===== src/rtl/sm3_pad_pkg.sv =====
// sm3_pad_pkg: shared types, constants and helpers for the SM3 padding engine.
//   - pad_state_e : padding FSM states
//   - PAD_BYTE    : the 0x80 end-of-message marker byte
//   - calc_wpb    : datapath words per 512-bit block
//   - calc_lenw   : datapath words occupied by the 64-bit length field
//   - byte_popcnt : number of set bits in an (up to) 8-bit byte-valid mask
package sm3_pad_pkg;

    typedef enum logic [2:0] {
        StIdle,
        StData,
        StPad1,
        StZero,
        StLen
    } pad_state_e;

    localparam logic [7:0] PAD_BYTE = 8'h80;

    function automatic int unsigned calc_wpb(input int unsigned dw);
        return 512 / dw;
    endfunction

    function automatic int unsigned calc_lenw(input int unsigned dw);
        return 64 / dw;
    endfunction

    function automatic logic [3:0] byte_popcnt(input logic [7:0] v);
        logic [3:0] cnt;
        cnt = '0;
        for (int i = 0; i < 8; i++) begin
            cnt = cnt + 4'(v[i]);
        end
        return cnt;
    endfunction

endpackage


===== src/rtl/sm3_pad_byte_ins.sv =====
// sm3_pad_byte_ins: combinational marker insertion for the last message word.
//   Valid bytes pass through, the first invalid byte becomes 0x80 and every
//   later byte is zeroed. Byte 0 sits in the MSBs; valid bits run from the MSB.
//   An all-invalid mask yields 0x80 followed by zeros.
// Ports:
//   d_i        input  INPT_DW      last message word
//   vld_byte_i input  INPT_BYTE_W  byte valids (MSB = byte 0)
//   d_o        output INPT_DW      word with marker inserted
module sm3_pad_byte_ins
    import sm3_pad_pkg::*;
#(
    parameter int unsigned INPT_DW     = 32,
    parameter int unsigned INPT_BYTE_W = INPT_DW / 8
) (
    input  logic [INPT_DW-1:0]     d_i,
    input  logic [INPT_BYTE_W-1:0] vld_byte_i,
    output logic [INPT_DW-1:0]     d_o
);

    // Leading 1 stands in for "the byte before byte 0 was valid".
    logic [INPT_BYTE_W:0] vld_ext;
    assign vld_ext = {1'b1, vld_byte_i};

    always_comb begin
        d_o = '0;
        for (int i = 0; i < INPT_BYTE_W; i++) begin
            if (vld_ext[INPT_BYTE_W-1-i]) begin
                d_o[INPT_DW-1-8*i -: 8] = d_i[INPT_DW-1-8*i -: 8];
            end else if (vld_ext[INPT_BYTE_W-i]) begin
                d_o[INPT_DW-1-8*i -: 8] = PAD_BYTE;
            end
        end
    end

endmodule


===== src/rtl/sm3_pad_gen.sv =====
// sm3_pad_gen: SM3 message padding engine. Passes message words through, then
//   appends the 0x80 marker, zero fill and the 64-bit big-endian bit length so
//   the output is a whole number of 512-bit blocks.
// Optional build macro: SM3_PAD_CHK_EN adds pad_err_o (sticky protocol error)
//   and handshake-stability assertions.
// Ports:
//   clk, rst_n            clock, asynchronous active-low reset
//   msg_inpt_d_i          message word, big-endian (byte 0 in MSBs)
//   msg_inpt_vld_byte_i   byte valids, contiguous from the MSB
//   msg_inpt_vld_i        input word valid
//   msg_inpt_lst_i        last word of the message
//   msg_inpt_rdy_o        engine can accept an input word
//   pad_otpt_ena_i        downstream accepts an output word
//   pad_otpt_d_o          padded word
//   pad_otpt_vld_o        output word valid
//   pad_otpt_lst_o        last word of the final padded block
//   pad_err_o             (SM3_PAD_CHK_EN only) sticky protocol error
module sm3_pad_gen
    import sm3_pad_pkg::*;
#(
    parameter int unsigned INPT_DW     = 32,
    parameter int unsigned INPT_BYTE_W = INPT_DW / 8,
    parameter int unsigned LEN_DW      = 64
) (
    input  logic                   clk,
    input  logic                   rst_n,
    input  logic [INPT_DW-1:0]     msg_inpt_d_i,
    input  logic [INPT_BYTE_W-1:0] msg_inpt_vld_byte_i,
    input  logic                   msg_inpt_vld_i,
    input  logic                   msg_inpt_lst_i,
    output logic                   msg_inpt_rdy_o,
    input  logic                   pad_otpt_ena_i,
`ifdef SM3_PAD_CHK_EN
    output logic                   pad_err_o,
`endif
    output logic [INPT_DW-1:0]     pad_otpt_d_o,
    output logic                   pad_otpt_vld_o,
    output logic                   pad_otpt_lst_o
);

    localparam int unsigned WPB   = calc_wpb(INPT_DW);
    localparam int unsigned LENW  = calc_lenw(INPT_DW);
    localparam int unsigned CNT_W = $clog2(WPB);

    localparam logic [CNT_W-1:0]       LEN_START = CNT_W'(WPB - LENW);
    localparam logic [CNT_W-1:0]       WCNT_LAST = CNT_W'(WPB - 1);
    localparam logic [INPT_BYTE_W-1:0] FULL_VLD  = {INPT_BYTE_W{1'b1}};
    localparam logic [INPT_DW-1:0]     PAD_WORD  = {PAD_BYTE, {(INPT_DW - 8){1'b0}}};

    pad_state_e         state_q, state_d;
    logic [CNT_W-1:0]   wcnt_q, wcnt_d;
    logic [LEN_DW-1:0]  bit_len_q, bit_len_d;
    logic [INPT_DW-1:0] out_d_q, out_d_d;
    logic               out_vld_q, out_vld_d;
    logic               out_lst_q, out_lst_d;

    logic               load_en;
    logic               in_fire;
    logic               in_full;
    logic [CNT_W-1:0]   wcnt_inc;
    pad_state_e         after_mark;
    logic [INPT_DW-1:0] ins_word;
    logic [LEN_DW-1:0]  len_sh;
    logic [3:0]         vld_cnt;

    sm3_pad_byte_ins #(
        .INPT_DW     (INPT_DW),
        .INPT_BYTE_W (INPT_BYTE_W)
    ) u_byte_ins (
        .d_i        (msg_inpt_d_i),
        .vld_byte_i (msg_inpt_vld_byte_i),
        .d_o        (ins_word)
    );

    // Output register may take a new word when empty or draining this cycle.
    assign load_en        = !out_vld_q || pad_otpt_ena_i;
    assign msg_inpt_rdy_o = ((state_q == StIdle) || (state_q == StData)) && load_en;
    assign in_fire        = msg_inpt_vld_i && msg_inpt_rdy_o;
    assign in_full        = (msg_inpt_vld_byte_i == FULL_VLD);
    assign vld_cnt        = byte_popcnt(8'(msg_inpt_vld_byte_i));

    // WPB is a power of two, so the counter wraps at the block boundary.
    assign wcnt_inc   = wcnt_q + 1'b1;
    // After the marker word either zero-fill or go straight to the length.
    assign after_mark = (wcnt_inc == LEN_START) ? StLen : StZero;

    // Select the length slice for the current slot, high word first.
    assign len_sh = bit_len_q >> (INPT_DW * 32'(WCNT_LAST - wcnt_q));

    always_comb begin
        state_d   = state_q;
        wcnt_d    = wcnt_q;
        bit_len_d = bit_len_q;
        out_d_d   = out_d_q;
        out_vld_d = out_vld_q;
        out_lst_d = out_lst_q;

        unique case (state_q)
            StIdle, StData: begin
                if (in_fire) begin
                    out_vld_d = 1'b1;
                    out_lst_d = 1'b0;
                    wcnt_d    = wcnt_inc;
                    bit_len_d = bit_len_q + LEN_DW'({vld_cnt, 3'b000});
                    if (!msg_inpt_lst_i) begin
                        out_d_d = msg_inpt_d_i;
                        state_d = StData;
                    end else if (in_full) begin
                        out_d_d = msg_inpt_d_i;
                        state_d = StPad1;
                    end else begin
                        out_d_d = ins_word;
                        state_d = after_mark;
                    end
                end else if (load_en) begin
                    out_vld_d = 1'b0;
                    out_lst_d = 1'b0;
                    out_d_d   = '0;
                end
            end
            StPad1: begin
                if (load_en) begin
                    out_vld_d = 1'b1;
                    out_lst_d = 1'b0;
                    out_d_d   = PAD_WORD;
                    wcnt_d    = wcnt_inc;
                    state_d   = after_mark;
                end
            end
            StZero: begin
                if (load_en) begin
                    out_vld_d = 1'b1;
                    out_lst_d = 1'b0;
                    out_d_d   = '0;
                    wcnt_d    = wcnt_inc;
                    state_d   = after_mark;
                end
            end
            StLen: begin
                if (load_en) begin
                    out_vld_d = 1'b1;
                    out_d_d   = len_sh[INPT_DW-1:0];
                    wcnt_d    = wcnt_inc;
                    out_lst_d = 1'b0;
                    if (wcnt_q == WCNT_LAST) begin
                        out_lst_d = 1'b1;
                        bit_len_d = '0;
                        state_d   = StIdle;
                    end
                end
            end
            default: state_d = StIdle;
        endcase
    end

    always_ff @(posedge clk or negedge rst_n) begin
        if (!rst_n) begin
            state_q   <= StIdle;
            wcnt_q    <= '0;
            bit_len_q <= '0;
            out_d_q   <= '0;
            out_vld_q <= 1'b0;
            out_lst_q <= 1'b0;
        end else begin
            state_q   <= state_d;
            wcnt_q    <= wcnt_d;
            bit_len_q <= bit_len_d;
            out_d_q   <= out_d_d;
            out_vld_q <= out_vld_d;
            out_lst_q <= out_lst_d;
        end
    end

    assign pad_otpt_d_o   = out_d_q;
    assign pad_otpt_vld_o = out_vld_q;
    assign pad_otpt_lst_o = out_lst_q;

`ifdef SM3_PAD_CHK_EN
    logic                   err_q, err_d;
    logic [INPT_BYTE_W-1:0] vld_inv;
    logic                   vld_contig;

    // Contiguous-from-MSB means the inverted mask is a run of low ones.
    assign vld_inv    = ~msg_inpt_vld_byte_i;
    assign vld_contig = ((vld_inv + INPT_BYTE_W'(1)) & vld_inv) == '0;

    always_comb begin
        err_d = err_q;
        if (in_fire && (msg_inpt_lst_i ? !vld_contig : !in_full)) begin
            err_d = 1'b1;
        end
    end

    always_ff @(posedge clk or negedge rst_n) begin
        if (!rst_n) begin
            err_q <= 1'b0;
        end else begin
            err_q <= err_d;
        end
    end

    assign pad_err_o = err_q;

    a_out_hold: assert property (@(posedge clk) disable iff (!rst_n)
        pad_otpt_vld_o && !pad_otpt_ena_i |=>
            pad_otpt_vld_o && $stable(pad_otpt_d_o) && $stable(pad_otpt_lst_o));
`endif

endmodule


===== config.mk =====
export PLATFORM = ihp-sg13g2
export DESIGN_NAME = sm3_pad_gen
export DESIGN_NICKNAME = d
export VERILOG_FILES = /design/src/rtl/sm3_pad_pkg.sv /design/src/rtl/sm3_pad_byte_ins.sv /design/src/rtl/sm3_pad_gen.sv
export SDC_FILE = /design/constraint.sdc
export NUM_CORES = 1
export LEC_CHECK = 0
export ABC_AREA = 1
export BUFFER_PORTS_ARGS = -buffer_cell sg13g2_buf_2
export CAP_MARGIN = 25
export CELL_PAD_IN_SITES_DETAIL_PLACEMENT = 1
export CELL_PAD_IN_SITES_GLOBAL_PLACEMENT = 1
export CORE_MARGIN = 35
export CORE_UTILIZATION = 41
export CTS_CLUSTER_DIAMETER = 30
export DETAILED_ROUTE_END_ITERATION = 12
export PLACE_DENSITY_LB_ADDON = 0.1
export SYNTH_ARGS = -nofsm -noshare
export SYNTH_HDL_FRONTEND = slang
export SYNTH_SLANG_ARGS = --single-unit

===== constraint.sdc =====
create_clock -name clk -period 2 [get_ports clk]
set_clock_uncertainty 0.1 [all_clocks]
set_input_delay 0.4 -clock clk [delete_from_list [all_inputs] [get_ports clk]]
set_output_delay 0.4 -clock clk [all_outputs]
set_load 0.1 [all_outputs]

Word level (Yosys, flattened, before mapping)
Cells that the tools add are included.
{ "classes": {"mux": 38, "n_reduce_logical": 19, "n_addsub": 6, "n_shift": 1, "eq_ne": 14} }
{ "op_table": {"columns": ["cell", "n"], "rows": [
  ["$mux 32", 6],
  ["$mux 64", 3],
  ["$pmux 32 s4", 1],
  ["$pmux 64 s2", 1],
  ["$add 64x7->64", 1],
  ["$shr 64x32->32", 1],
  ["$mux 8", 7],
  ["$mux 3", 7],
  ["$eq 4x4->1 const B", 3],
  ["$pmux 3 s3", 1],
  ["$reduce_and 3->1", 3],
  ["$mux 4", 2],
  ["$ne 2x2->1 const B", 4],
  ["$pmux 4 s2", 1],
  ["$reduce_and 4->1", 2],
  ["$mux 1", 7],
  ["$eq 3x2->1 const B", 2],
  ["$sub 4x4->5 const A", 1],
  ["$add 3x1->4", 1],
  ["$add 4x1->4 const B", 1],
  ["$ne 2x1->1 const B", 2],
  ["$reduce_bool 2->1", 2],
  ["$reduce_bool 4->1", 1],
  ["$reduce_or 2->1", 2],
  ["other kinds (14)", 16]
]} }
{ "word_totals": {"register_bits": 105, "inputBits": 41, "wordCells": 84} }

Logic depth before layout (Yosys ltp)
Gate-level depths: netlist of the first run.
{ "logic_depth": {"depth_word": 7, "ltp_mapped": 22} }

Cells and area by module
A second synthesis of the first run with hierarchy kept.
{ "unflattened": {"hier_cells": 915, "hier_area_um2": 12048.5} }
{ "by_module_without_submodules": {"columns": ["module", "seq_area_each_um2", "cells_per_inst", "area_each_um2", "n_inst"], "rows": [
  ["sm3_pad_gen", 4996.9, 844, 11471.5, 1],
  ["sm3_pad_byte_ins", 0.0, 71, 577.0, 1]
]} }

Least setup slack after synthesis of the first run
Ideal clock, no wire load.
{ "synth_path": {"path_type": "reg-to-reg", "startpoint": "reg out_vld_q, in the netlist pad_otpt_vld_o", "endpoint": "reg bit_len_q[32]", "path_stages_with_launch": 18, "arrival_time_ns": 2.239, "n_path_buf": 0, "t_required_ns": 1.782, "path_slack_ns": -0.458, "path_cell_list": "dfrbpq_1 -> nor2b_1 -> nor2_2 -> nand2_2 -> inv_1 -> nor2_1 -> nor2_2 -> nand2_2 -> inv_4 -> nand2_1 -> nor3_2 -> nand4_1 -> nor2_1 -> nand2_2 -> nor3_2 -> nand2_1 -> nand2_1 -> nor2_1"} }
{ "synth_between": {"elab_chain_cells": 6, "word_cells_on_any_way": 7} }
{ "synth_rtl": {"columns": ["element", "line_no", "rtl"], "rows": [
  ["start: declaration", "sm3_pad_gen.sv:54", "logic out_vld_q, out_vld_d;"],
  ["start signal: assignment", "sm3_pad_gen.sv:169", "out_vld_q <= out_vld_d;"],
  ["$logic_not 1->1", "sm3_pad_gen.sv:76", "assign load_en = !out_vld_q || pad_otpt_ena_i;"],
  ["$logic_or 1x1->1", "sm3_pad_gen.sv:76", null],
  ["$logic_and 1x1->1", "sm3_pad_gen.sv:77", "assign msg_inpt_rdy_o = ((state_q == StIdle) || (state_q == StData)) && load_en;"],
  ["via msg_inpt_rdy_o", "sm3_pad_gen.sv:31", "output logic msg_inpt_rdy_o,"],
  ["$logic_and 1x1->1", "sm3_pad_gen.sv:78", "assign in_fire = msg_inpt_vld_i && msg_inpt_rdy_o;"],
  ["$ne 2x2->1 (no line)", null, null],
  ["$reduce_and 4->1 (no line)", null, null],
  ["end signal: assignment", "sm3_pad_gen.sv:167", "bit_len_q <= bit_len_d;"],
  ["end: declaration", "sm3_pad_gen.sv:52", "logic [LEN_DW-1:0] bit_len_q, bit_len_d;"]
]} }
The timed path passes the listed nets, and every way through them passes these cells.
A chain may end at the register's enable or synchronous reset.

Worst setup path in the final report of the first run
{ "layout_path": {"startpoint": "in msg_inpt_vld_byte_i[1]", "endpoint": "reg bit_len_q[53]"} }
{ "layout_between": {"elab_chain_cells": 6} }
{ "layout_rtl": {"columns": ["element", "line_no", "rtl"], "rows": [
  ["start: declaration", "sm3_pad_gen.sv:28", "input logic [INPT_BYTE_W-1:0] msg_inpt_vld_byte_i,"],
  ["$add 1x1->2", "sm3_pad_pkg.sv:31", "cnt = cnt + 4'(v[i]);"],
  ["$add 2x1->3", "sm3_pad_pkg.sv:31", null],
  ["$add 3x1->4", "sm3_pad_pkg.sv:31", null],
  ["$add 64x7->64", "sm3_pad_gen.sv:104", "bit_len_d = bit_len_q + LEN_DW'({vld_cnt, 3'b000});"],
  ["$mux 64", "sm3_pad_gen.sv:100", "if (in_fire) begin"],
  ["$pmux 64 s2", "sm3_pad_gen.sv:98", "unique case (state_q)"]
]} }
Every way passes these cells. The select of a mux whose other input is x is not followed.

==> results by group, run 1 <==
Drt
  • Metal3 Wirelength: 13810 µm
  • DRT Metal2 WL: 15600 µm
  • Via-to-Cell Ratio: 5.985
  • Routed wire length: 30260 µm
  • Via count: 6063
  • First-pass iteration count of the detailed router: 4
  • Routed length per instance: 29.87 µm
  • Metal4 wire length: 837 µm
  • DRC viols: 0
  • Post-route ant nets: 0
  • Iteration-0 DRC Markers: 269

Critical path
  • Reg2Reg Depth: 13
  • RR Startpoint: bit_len_q[14]
  • Crit-path slowest cell: nor3_2
  • Crit path kind: in -> reg
  • CP Launch Type: primary input
  • R2R Path End: bit_len_q[53]
  • Buf/Inv on CP: 7
  • Cells along the critical path: buf_16, inv_8, nand2_2, nand3_1, nand3_1, buf_1, nand2_2, nand2_2, nand3_1, a21oi_2, nor2b_2, nor2b_2, nor3_2, buf_1, nand4_1, buf_2, nor2b_2, nand2_2, inv_2, nand3_1, buf_2, a21oi_2
  • Data required time of the critical path: 2.08 ns
  • CP max stage delay: 0.17 ns
  • Crit. End Element: flip-flop
  • CP max FO: 4
  • CP arrival: 2.28 ns
  • Top delay family on crit path: simple AND/OR/NAND/NOR gates
  • R2R Setup Slk: 0.01 ns

Synth
  • Yosys cell types: 30
  • Ranking of synthesized cells by area: dfrbpq_1 48%, o21ai_1 7.7%, nand2_1 7.6%
  • Syn avg cell area: 13.75 µm²
  • Post-synth top cells: 114 x inv_1, 108 x nand2_1, 102 x dfrbpq_1
  • Yosys warns: 1
  • Most common cell in the netlist: inv_1
  • Gate Count Post-Synth: 753
  • Seq/Total Area, Yosys: 0.4825
  • Synthesized Nets: 794
  • Top FF cell, synth: dfrbpq_1
  • Mapped Area: 10360 µm²
  • Top cell type's share of synthesized area: 0.4825
  • Synth Register Bits: 102
  • Leading area contributor after synthesis: dfrbpq_1

Placement
  • Final Wtd Congestion: 0.5654
  • Hpwl dp: 23250 µm
  • Port bufs: 75

CTS
  • Root buffer cell: buf_8
  • Hold Buf Count CTS: 0
  • Clk Latency, worst-skew pair: 0.31 ns
  • Clk slew on worst S/H paths: 0.03 ns
  • TritonCTS Buffers: 17
  • H-tree depth: 4
  • Clk sinks: 102
  • CTS max path bufs: 2
  • CTS tree: done

Die
  • Die Width: 228.9 µm
  • Die ar.: 52410 µm²
  • Well-tap cell count: 0
  • Initial Util: 0.4206
  • Die Span Y: 228.9 µm
  • Rows: 41
  • Core area: 24620 µm²
  • Top Ports: 76

Cells and area
  • Nets: 1041
  • Share of cells above drive strength 1: 0.2300
  • Final Util: 0.5496
  • Area grow syn2layout: 30.68%
  • Antenna diode count: 0

Timing
  • RSZ-0062 raised after global routing: true
  • Fin. Hold Viols: 0
  • Fin Hold WS: 0.1828 ns
  • Period utilization: 1.100
  • Worst slew pin tran: 0.2852 ns
  • Fin worst setup slack: -0.1998 ns
  • Final min period: 2.200 ns
  • Max_slew headroom: 0.8863
  • Max-fanout violation count: 1
  • Max-slew violation count: 0
  • F_max: 0.4546 GHz
  • Final setup viols: 39

Pwr
  • Max IR drop VDD: 12.24 mV
  • Clock power share: 0.239
  • Internal power: 0.005311 W
  • Power Density: 584.6 nW/µm²
  • Sw Pwr: 0.002600 W
  • Leakage Power: 662.7 nW
  • Comb pwr share: 0.295
  • Net Sw Frac: 0.3287
  • Register share of total power: 0.466

Min path
  • Hold WC Path Type: reg -> reg
  • Worst hold endpoint: wcnt_q[3]
  • Hold path depth: 1
  • Hold Startpoint: wcnt_q[3]

Global route
  • GRT Total Usage: 0.07442
  • First-pass GRT wire length: 44150 µm
  • Largest net degree at the start of global routing: 17
  • Gr ovfl total: 0
  • Vias in the first global route: 6313
  • Initial antenna violation count: 0

Status
  • Status: finished with violations
  • Failing checks: max-fanout violations, negative setup slack

Job
  • Max_cap viols: 0
==> area by class of cell <==
type                    instances  area [µm²]
multi-input cells             512        4828
clock buffers                  22       785.6
flip-flops and latches        102        4999
clock inverters                10       54.43
fillers                      1748       11090
inverters                     117       691.3
repair buffers                250        2175
==> worst max path at each step <==
stage                     depth (start not counted)            end                    from
after global routing                             22  bit_len_q[53]  msg_inpt_vld_byte_i[1]
after detailed placement                         22  bit_len_q[33]  msg_inpt_vld_byte_i[0]
final                                            22  bit_len_q[53]  msg_inpt_vld_byte_i[1]
after CTS                                        21  bit_len_q[47]  msg_inpt_vld_byte_i[1]
after global placement                           20  bit_len_q[42]  msg_inpt_vld_byte_i[0]
after floorplan                                  17  bit_len_q[32]          pad_otpt_vld_o
==> per-stage QoR <==
stage / TNS, ns / power (W) / std cells / area (µm²) / setup WS [ns]
CTS: 0 / 0.007862 / 992 / 13030 / 0.002530
global placement: -8.756 / 0.005856 / 930 / 11910 / -0.2745
detailed placement: -13.90 / 0.005921 / 930 / 11910 / -0.4072
floorplan: -3.086 / 0.005167 / 753 / 10440 / -0.2872
global route: -10.00 / 0.008229 / 1013 / 13530 / -0.3180
finish: -3.961 / 0.007912 / 1013 / 13530 / -0.1998
==> worst register-to-register path: cells and delay by family, from the launching register on <==
| kind | cells | stage delay [ns] |
|---|---|---|
| simple gates | 8 | 1.08 |
| compound gates | 1 | 0.06 |
| flops | 1 | 0.21 |
| buf+inv | 4 | 0.41 |
==> state kept, by name (all words and copies together), names as in the netlist <==
signal,flops
pad_otpt_d_o,32
state_q,3
wcnt_q,4
pad_otpt_vld_o,1
bit_len_q,61
pad_otpt_lst_o,1
==> logic make-up (layout without fill, tap and decap cells) <==
group                  Yosys count  in the layout  share of synthesized area
AND/OR/NAND/NOR                343            343                     0.2817
AO/OA/AOI/OAI                  162            162                     0.1471
flip-flops                     102            102                     0.4825
XOR/XNOR                         5              5                   0.007008
buffers and inverters          139            399                    0.07814
multiplexers                     2              2                   0.003504
==> metal layers <==
layer | share of wire | track usage | up-vias
Metal1 | - | - | 3067
Metal2 | 0.52 | 0.1794 | 2861
Metal3 | 0.46 | 0.1230 | 133
Metal4 | 0.028 | 0.0009950 | 2
Metal5 | 0.00020 | 0 | -
==> placed cells by master (no fill, tap or decap), types with 7 or more instances in the layout <==
master      n
a21oi_1    48
and2_1      7
buf_16     18
buf_2     106
a22oi_1    12
nand3_1    20
nor3_1     41
nor2_1     57
buf_1     138
o21ai_1    88
a21oi_2     8
nor2b_1    28
nor2_2     24
dfrbpq_1  101
nor3_2     20
nand2_1    96
inv_1     113
nand2_2    21
inv_2      10
==> power by group through the flow <==
stage / logic, W / registers, W / clock network, W
2_1_floorplan: 0.000948 / 0.00422 / 0
3_3_place_gp: 0.00217 / 0.00369 / 0
3_5_place_dp: 0.00222 / 0.00370 / 0
4_1_cts: 0.00227 / 0.00368 / 0.00191
5_1_grt: 0.00251 / 0.00372 / 0.00200
6_report: 0.00234 / 0.00368 / 0.00189
==> what timing repair did <==
| item | in CTS | in global routing |
|---|---|---|
| pin swaps | 10 | 43 |
| setup buffers | 31 | 36 |
| setup endpoints to repair | 17 | 48 |
| resized for setup | 10 | 74 |
(Power assumes the default switching activity.)
==> inputs of run 2 (changes only) <==
Settings changed: TNS_END_PERCENT from default to 5.
==> run 2 against run 1 <==
The flow still finishes with violations (max-fanout violations, negative setup slack). Wire length fell by 7.6%. Combinational power fell by 4%. First-iteration DRC count fell by 8.2%. Sequential cell count did not move. Cell count fell by 3.7%.
==> results by group, run 2 (same netlist as run 1, synthesis figures left out) <==
Critical path
  • CP arrival: 2.24 ns (-0.04 ns)
  • Crit path kind: in -> reg
  • CP max FO: 4 (unchanged)
  • CP Launch Type: primary input
  • Data required time of the critical path: 2.08 ns (about the same)
  • Crit. End Element: flip-flop

CTS
  • Clk Latency, worst-skew pair: 0.30 ns (about the same)
  • CTS max path bufs: 2 (unchanged)
  • TritonCTS Buffers: 17 (unchanged)
  • Clk sinks: 102 (unchanged)
  • H-tree depth: 4 (unchanged)
  • Clk slew on worst S/H paths: 0.03 ns (about the same)
  • Root buffer cell: buf_8
  • Hold Buf Count CTS: 0 (unchanged)
  • CTS tree: done

Die
  • Initial Util: 0.4206 (unchanged)
  • Die Width: 228.9 µm (unchanged)
  • Well-tap cell count: 0 (unchanged)
  • Rows: 41 (unchanged)
  • Top Ports: 76 (unchanged)
  • Die Span Y: 228.9 µm (unchanged)
  • Core area: 24620 µm² (unchanged)
  • Die ar.: 52410 µm² (unchanged)

Cells and area
  • Leading cell type in the layout, fill and taps excluded: inv_1
  • Layout Cells excl Fill: 976 (-3.7%)
  • Max reg flops: 61 (unchanged)
  • Commonest cells after routing, fill and taps aside: 119 x inv_1, 118 x buf_1, 102 x nand2_1
  • Largest reg by FF count: bit_len_q
  • Fillers: 1789 (+2.3%)
  • Multi-input logic area: 4697 µm² (-2.7%)
  • Antenna diode count: 0 (unchanged)
  • Area grow syn2layout: 26.17%
  • Final Util: 0.5307 (-0.01894)
  • Nets: 1009 (-3.1%)
  • Flip-flop and latch area: 4999 µm² (unchanged)
  • Share of cells above drive strength 1: 0.1875 (-0.04251)

Timing
  • Max_slew headroom: 0.8814 (-0.004819)
  • Final setup viols: 26 (-33%)
  • Worst slew pin tran: 0.2973 ns (+0.01208 ns)
  • Max-fanout violation count: 1 (unchanged)
  • Final min period: 2.161 ns (-0.03898 ns)
  • F_max: 0.4628 GHz (+1.8%)
  • Fin worst setup slack: -0.1608 ns (+0.03898 ns)
  • Period utilization: 1.080 (-0.01949)
  • Max-slew violation count: 0 (unchanged)
  • Fin. Hold Viols: 0 (unchanged)
  • RSZ-0062 raised after global routing: true

Global route
  • Gr ovfl total: 0 (unchanged)
  • Largest net degree at the start of global routing: 17 (unchanged)
  • First-pass GRT wire length: 42490 µm (-3.8%)
  • GRT Total Usage: 0.07064 (-0.003773)
  • Initial antenna violation count: 0 (unchanged)
  • Vias in the first global route: 6153 (-2.5%)

Drt
  • Via-to-Cell Ratio: 5.902 (-1.4%)
  • Routed wire length: 27940 µm (-7.6%)
  • DRT Metal2 WL: 14200 µm (-9.0%)
  • Iteration-0 DRC Markers: 247 (-8.2%)
  • Post-route ant nets: 0 (unchanged)
  • Routed length per instance: 28.63 µm (-4.1%)
  • DRC viols: 0 (unchanged)
  • Metal4 wire length: 342 µm (-59%)
  • Via count: 5760 (-5.0%)
  • Metal3 Wirelength: 13400 µm (-3.0%)
  • First-pass iteration count of the detailed router: 4 (unchanged)

Status
  • Status: finished with violations
  • Failing checks: max-fanout violations, negative setup slack

Placement
  • Final Wtd Congestion: 0.5638 (-0.28%)
  • Port bufs: 75 (unchanged)
  • DP Worst Slack: -0.4240 ns (-0.01678 ns)
  • Hpwl dp: 22960 µm (-1.2%)
  • Placed cells: 936 (+0.65%)

Min path
  • Hold WC Path Type: reg -> reg

Pwr
  • Max IR drop VDD: 8.507 mV (-30%)
  • Leakage Power: 690.0 nW (+4.1%)
  • Power Density: 593.2 nW/µm² (+1.5%)

Job
  • Max_cap viols: 0 (unchanged)
## run 2: cell count changes in the layout (fill, tap and decap cells not counted), moves of 5 or more
cell | before | now
a21oi_2 | 8 | 3
nor3_1 | 41 | 46
nand2_1 | 96 | 102
a21oi_1 | 48 | 53
nand2_2 | 21 | 15
buf_2 | 106 | 93
nor3_2 | 20 | 15
nor2_1 | 57 | 66
nor2_2 | 24 | 15
buf_1 | 138 | 118
inv_1 | 113 | 119
inv_2 | 10 | 5
## run 2: worst paths after layout
check                                            start       endpoint  slack (ns)  depth (start not counted)
worst max register to register              state_q[2]  bit_len_q[32]       -0.02                         18
worst max-delay path            msg_inpt_vld_byte_i[1]  bit_len_q[45]       -0.16                         19
min in group asynchronous                        rst_n  bit_len_q[63]        0.25                          1
worst min register to register           bit_len_q[34]  bit_len_q[34]        0.19                          1
max in group asynchronous                        rst_n      wcnt_q[3]        1.01                          3
worst min-delay path                     bit_len_q[34]  bit_len_q[34]        0.19                          1
## run 2: worst max-delay path: stages
cell,delay (ns)
buf_16,0.06
nand2_2,0.05
nand3_1,0.13
nand3_1,0.08
buf_2,0.09
nand2_2,0.06
nor2b_2,0.08
a21oi_2,0.08
nor2b_2,0.07
nor2b_2,0.05
nor3_2,0.14
nand3_1,0.17
nor2_2,0.12
nand2_2,0.12
buf_8,0.10
nor3_2,0.11
nor2b_2,0.16
nand2b_1,0.09
a21oi_2,0.07
## run 2: final cells by class
type	instances	share of cell area
inverter	117	0.05179
clock buffer	17	0.05735
sequential	102	0.3825
timing repair buffer	218	0.1447
multi-input combinational	512	0.3595
clock inverter	10	0.004166
## run 2: through the flow
step	hold slack [ns]	total power [W]	setup TNS, ns	cell area (µm²)
floorplan	0.1603	0.005165	-3.215	10370
global placement	0.1728	0.005846	-9.691	11870
detailed placement	0.1831	0.005901	-14.70	11870
CTS	0.1940	0.007761	-0.3830	12750
global route	0.2032	0.008082	-7.643	13070
finish	0.1923	0.007752	-2.136	13070
## run 2: per-layer routing
| metal | GRT usage | vias up | part of all wire |
|---|---|---|---|
| Metal3 | 0.1208 | 79 | 0.48 |
| Metal5 | 0 | - | 0.000072 |
| Metal2 | 0.1662 | 2697 | 0.51 |
| Metal1 | - | 2982 | - |
| Metal4 | 0 | 2 | 0.012 |
## run 2: report_power, final
| group | internal [W] | switching, W |
|---|---|---|
| registers | 0.00344 | 0.000235 |
| logic | 0.000590 | 0.00165 |
| clock network | 0.00121 | 0.000624 |
| total | 0.00525 | 0.00251 |
## run 2: timing repair
action,4_1_cts,5_1_grt
pin swaps,4,14
gates resized for setup,6,46
setup buffers,4,9
setup endpoints to repair,24,48
==> inputs of run 3 (changes only) <==
Settings changed: SETUP_SLACK_MARGIN from default to 0.1.
==> run 3 against run 2 <==
Critical path depth rose by 6. The flow still finishes with violations (max-fanout violations, negative setup slack). Design area rose by 1.1%. Register-to-register slack got worse by 0.03 ns. Utilization rose by 0.60 points. Count of clock-buffer cells in the layout did not move. Largest cell class unchanged. Via count rose by 1.3%. Sequential power barely moved. Hold slack improved by 0.00098 ns.
==> results by group, run 3 (same netlist as run 1, synthesis figures left out) <==
Status
  • Status: finished with violations
  • Failing checks: max-fanout violations, negative setup slack

Cells and area
  • Fin area: 13210 µm² (+1.1%)
  • Max reg flops: 61 (unchanged)
  • Nets: 1032 (+2.3%)
  • Leading cell type in the layout, fill and taps excluded: buf_1
  • Share of cells above drive strength 1: 0.1862 (-0.001314)
  • Fillers: 1792 (+0.17%)
  • Layout Cells excl Fill: 999 (+2.4%)
  • Largest reg by FF count: bit_len_q
  • Multi-input logic area: 4728 µm² (+0.66%)
  • Commonest cells after routing, fill and taps aside: 142 x buf_1, 119 x inv_1, 101 x dfrbpq_1
  • Flip-flop and latch area: 4999 µm² (unchanged)
  • Antenna diode count: 0 (unchanged)
  • Area grow syn2layout: 27.59%

Die
  • Initial Util: 0.4206 (unchanged)
  • Top Ports: 76 (unchanged)
  • Core area: 24620 µm² (unchanged)
  • Die Span Y: 228.9 µm (unchanged)
  • Well-tap cell count: 0 (unchanged)
  • Die Width: 228.9 µm (unchanged)
  • Die ar.: 52410 µm² (unchanged)
  • Rows: 41 (unchanged)

Global route
  • Initial antenna violation count: 0 (unchanged)
  • GRT Total Usage: 0.07212 (+0.001473)
  • Vias in the first global route: 6270 (+1.9%)
  • Gr ovfl total: 0 (unchanged)
  • Largest net degree at the start of global routing: 17 (unchanged)
  • First-pass GRT wire length: 43390 µm (+2.1%)

Min path
  • Worst hold endpoint: bit_len_q[34]
  • Hold path depth: 1 (unchanged)
  • Hold WC Path Type: reg -> reg
  • Hold Startpoint: bit_len_q[34]

Placement
  • Post-placement cell area: 11870 µm² (unchanged)
  • Final Wtd Congestion: 0.5638 (unchanged)
  • Port bufs: 75 (unchanged)
  • DP Worst Slack: -0.4240 ns (unchanged)
  • Hpwl dp: 22960 µm (unchanged)
  • Placed cells: 936 (unchanged)

Critical path
  • Reg2Reg Depth: 20 (+2)
  • Crit. End Element: flip-flop
  • CP max FO: 4 (unchanged)
  • R2R Setup Slk: -0.05 ns (-0.03 ns)
  • CP Launch Type: primary input
  • RR Startpoint: state_q[2]
  • Crit path kind: in -> reg
  • CP max stage delay: 0.16 ns (about the same)
  • Data required time of the critical path: 2.07 ns (about the same)
  • CP arrival: 2.30 ns (+0.06 ns)
  • CP most frequent cell: buf_1
  • R2R Path End: bit_len_q[19]
  • Crit-path slowest cell: nand4_1

Timing
  • RSZ-0062 raised after global routing: true
  • Max-fanout violation count: 1 (unchanged)
  • Fin. Hold Viols: 0 (unchanged)
  • Period utilization: 1.117 (+0.03694)
  • Max_slew headroom: 0.8822 (about the same)
  • Final setup viols: 37 (+42%)
  • Fin worst setup slack: -0.2347 ns (-0.07388 ns)
  • Worst slew pin tran: 0.2953 ns (-0.002013 ns)
  • Fin Hold WS: 0.1933 ns (+0.0009850 ns)
  • F_max: 0.4475 GHz (-3.3%)
  • Final min period: 2.235 ns (+0.07388 ns)
  • Max-slew violation count: 0 (unchanged)

Pwr
  • Power Density: 589.9 nW/µm² (-0.56%)
  • Max IR drop VDD: 5.919 mV (-30%)
  • Leakage Power: 677.6 nW (-1.8%)

Drt
  • Routed wire length: 28680 µm (+2.6%)
  • First-pass iteration count of the detailed router: 4 (unchanged)
  • Post-route ant nets: 0 (unchanged)
  • Routed length per instance: 28.71 µm (+0.27%)
  • Iteration-0 DRC Markers: 262 (+6.1%)
  • Via-to-Cell Ratio: 5.839 (-1.1%)
  • DRC viols: 0 (unchanged)
  • Via count: 5833 (+1.3%)

CTS
  • TritonCTS Buffers: 17 (unchanged)
  • CTS tree: done
  • H-tree depth: 4 (unchanged)
  • Clk Latency, worst-skew pair: 0.30 ns (about the same)
  • CTS max path bufs: 2 (unchanged)
  • Clk sinks: 102 (unchanged)
  • Root buffer cell: buf_8
  • Clk slew on worst S/H paths: 0.03 ns (about the same)

Job
  • Max_cap viols: 0 (unchanged)
==> run 3: final cells by class <==
type / count / area share
sequential: 102 / 0.3783
multi-input combinational: 512 / 0.3578
timing repair buffer: 241 / 0.1532
clock buffer: 17 / 0.05671
inverter: 117 / 0.04984
clock inverter: 10 / 0.004119
==> run 3: worst max path at each step <==
stage / from / endpoint
after floorplan: pad_otpt_vld_o / bit_len_q[32]
after global placement: msg_inpt_vld_byte_i[0] / bit_len_q[33]
after detailed placement: msg_inpt_vld_byte_i[0] / bit_len_q[32]
after CTS: msg_inpt_vld_byte_i[1] / bit_len_q[47]
after global routing: msg_inpt_vld_byte_i[0] / bit_len_q[45]
final: msg_inpt_vld_byte_i[1] / bit_len_q[5]
==> run 3: power breakdown <==
group | internal [W] | switching, W
Combinational | 0.000610 | 0.00167
Sequential | 0.00344 | 0.000233
Clock | 0.00121 | 0.000626
==> run 3: critical path: cells and delay by family <==
kind	cells	cell delay (ns)
AO/OA/AOI/OAI	2	0.17
buffers and inverters	18	1.23
AND/OR/NAND/NOR	5	0.50
==> run 3: repair_timing <==
item                       4_1_cts  5_1_grt
setup endpoints to repair       42       53
pin swaps                       19       17
hold buffers                     0        0
setup buffers                   29        7
gates resized for setup         28       22
==> run 3: per-layer routing <==
layer	up-vias	wire, µm	GRT usage
Metal5	-	0	0
Metal4	0	218	0
Metal3	68	13460	0.1218
Metal2	2739	15000	0.1715
Metal1	3026	-	-
==> run 3: stage by stage <==
| stage | power [W] | TNS [ns] | util |
|---|---|---|---|
| global route | 0.008123 | -9.280 | 0.5367 |
| floorplan | 0.005165 | -3.215 | - |
| CTS | 0.007803 | -0.05150 | 0.5301 |
| detailed placement | 0.005901 | -14.70 | 0.4822 |
| finish | 0.007796 | -3.359 | 0.5367 |
| global placement | 0.005846 | -9.691 | 0.4822 |
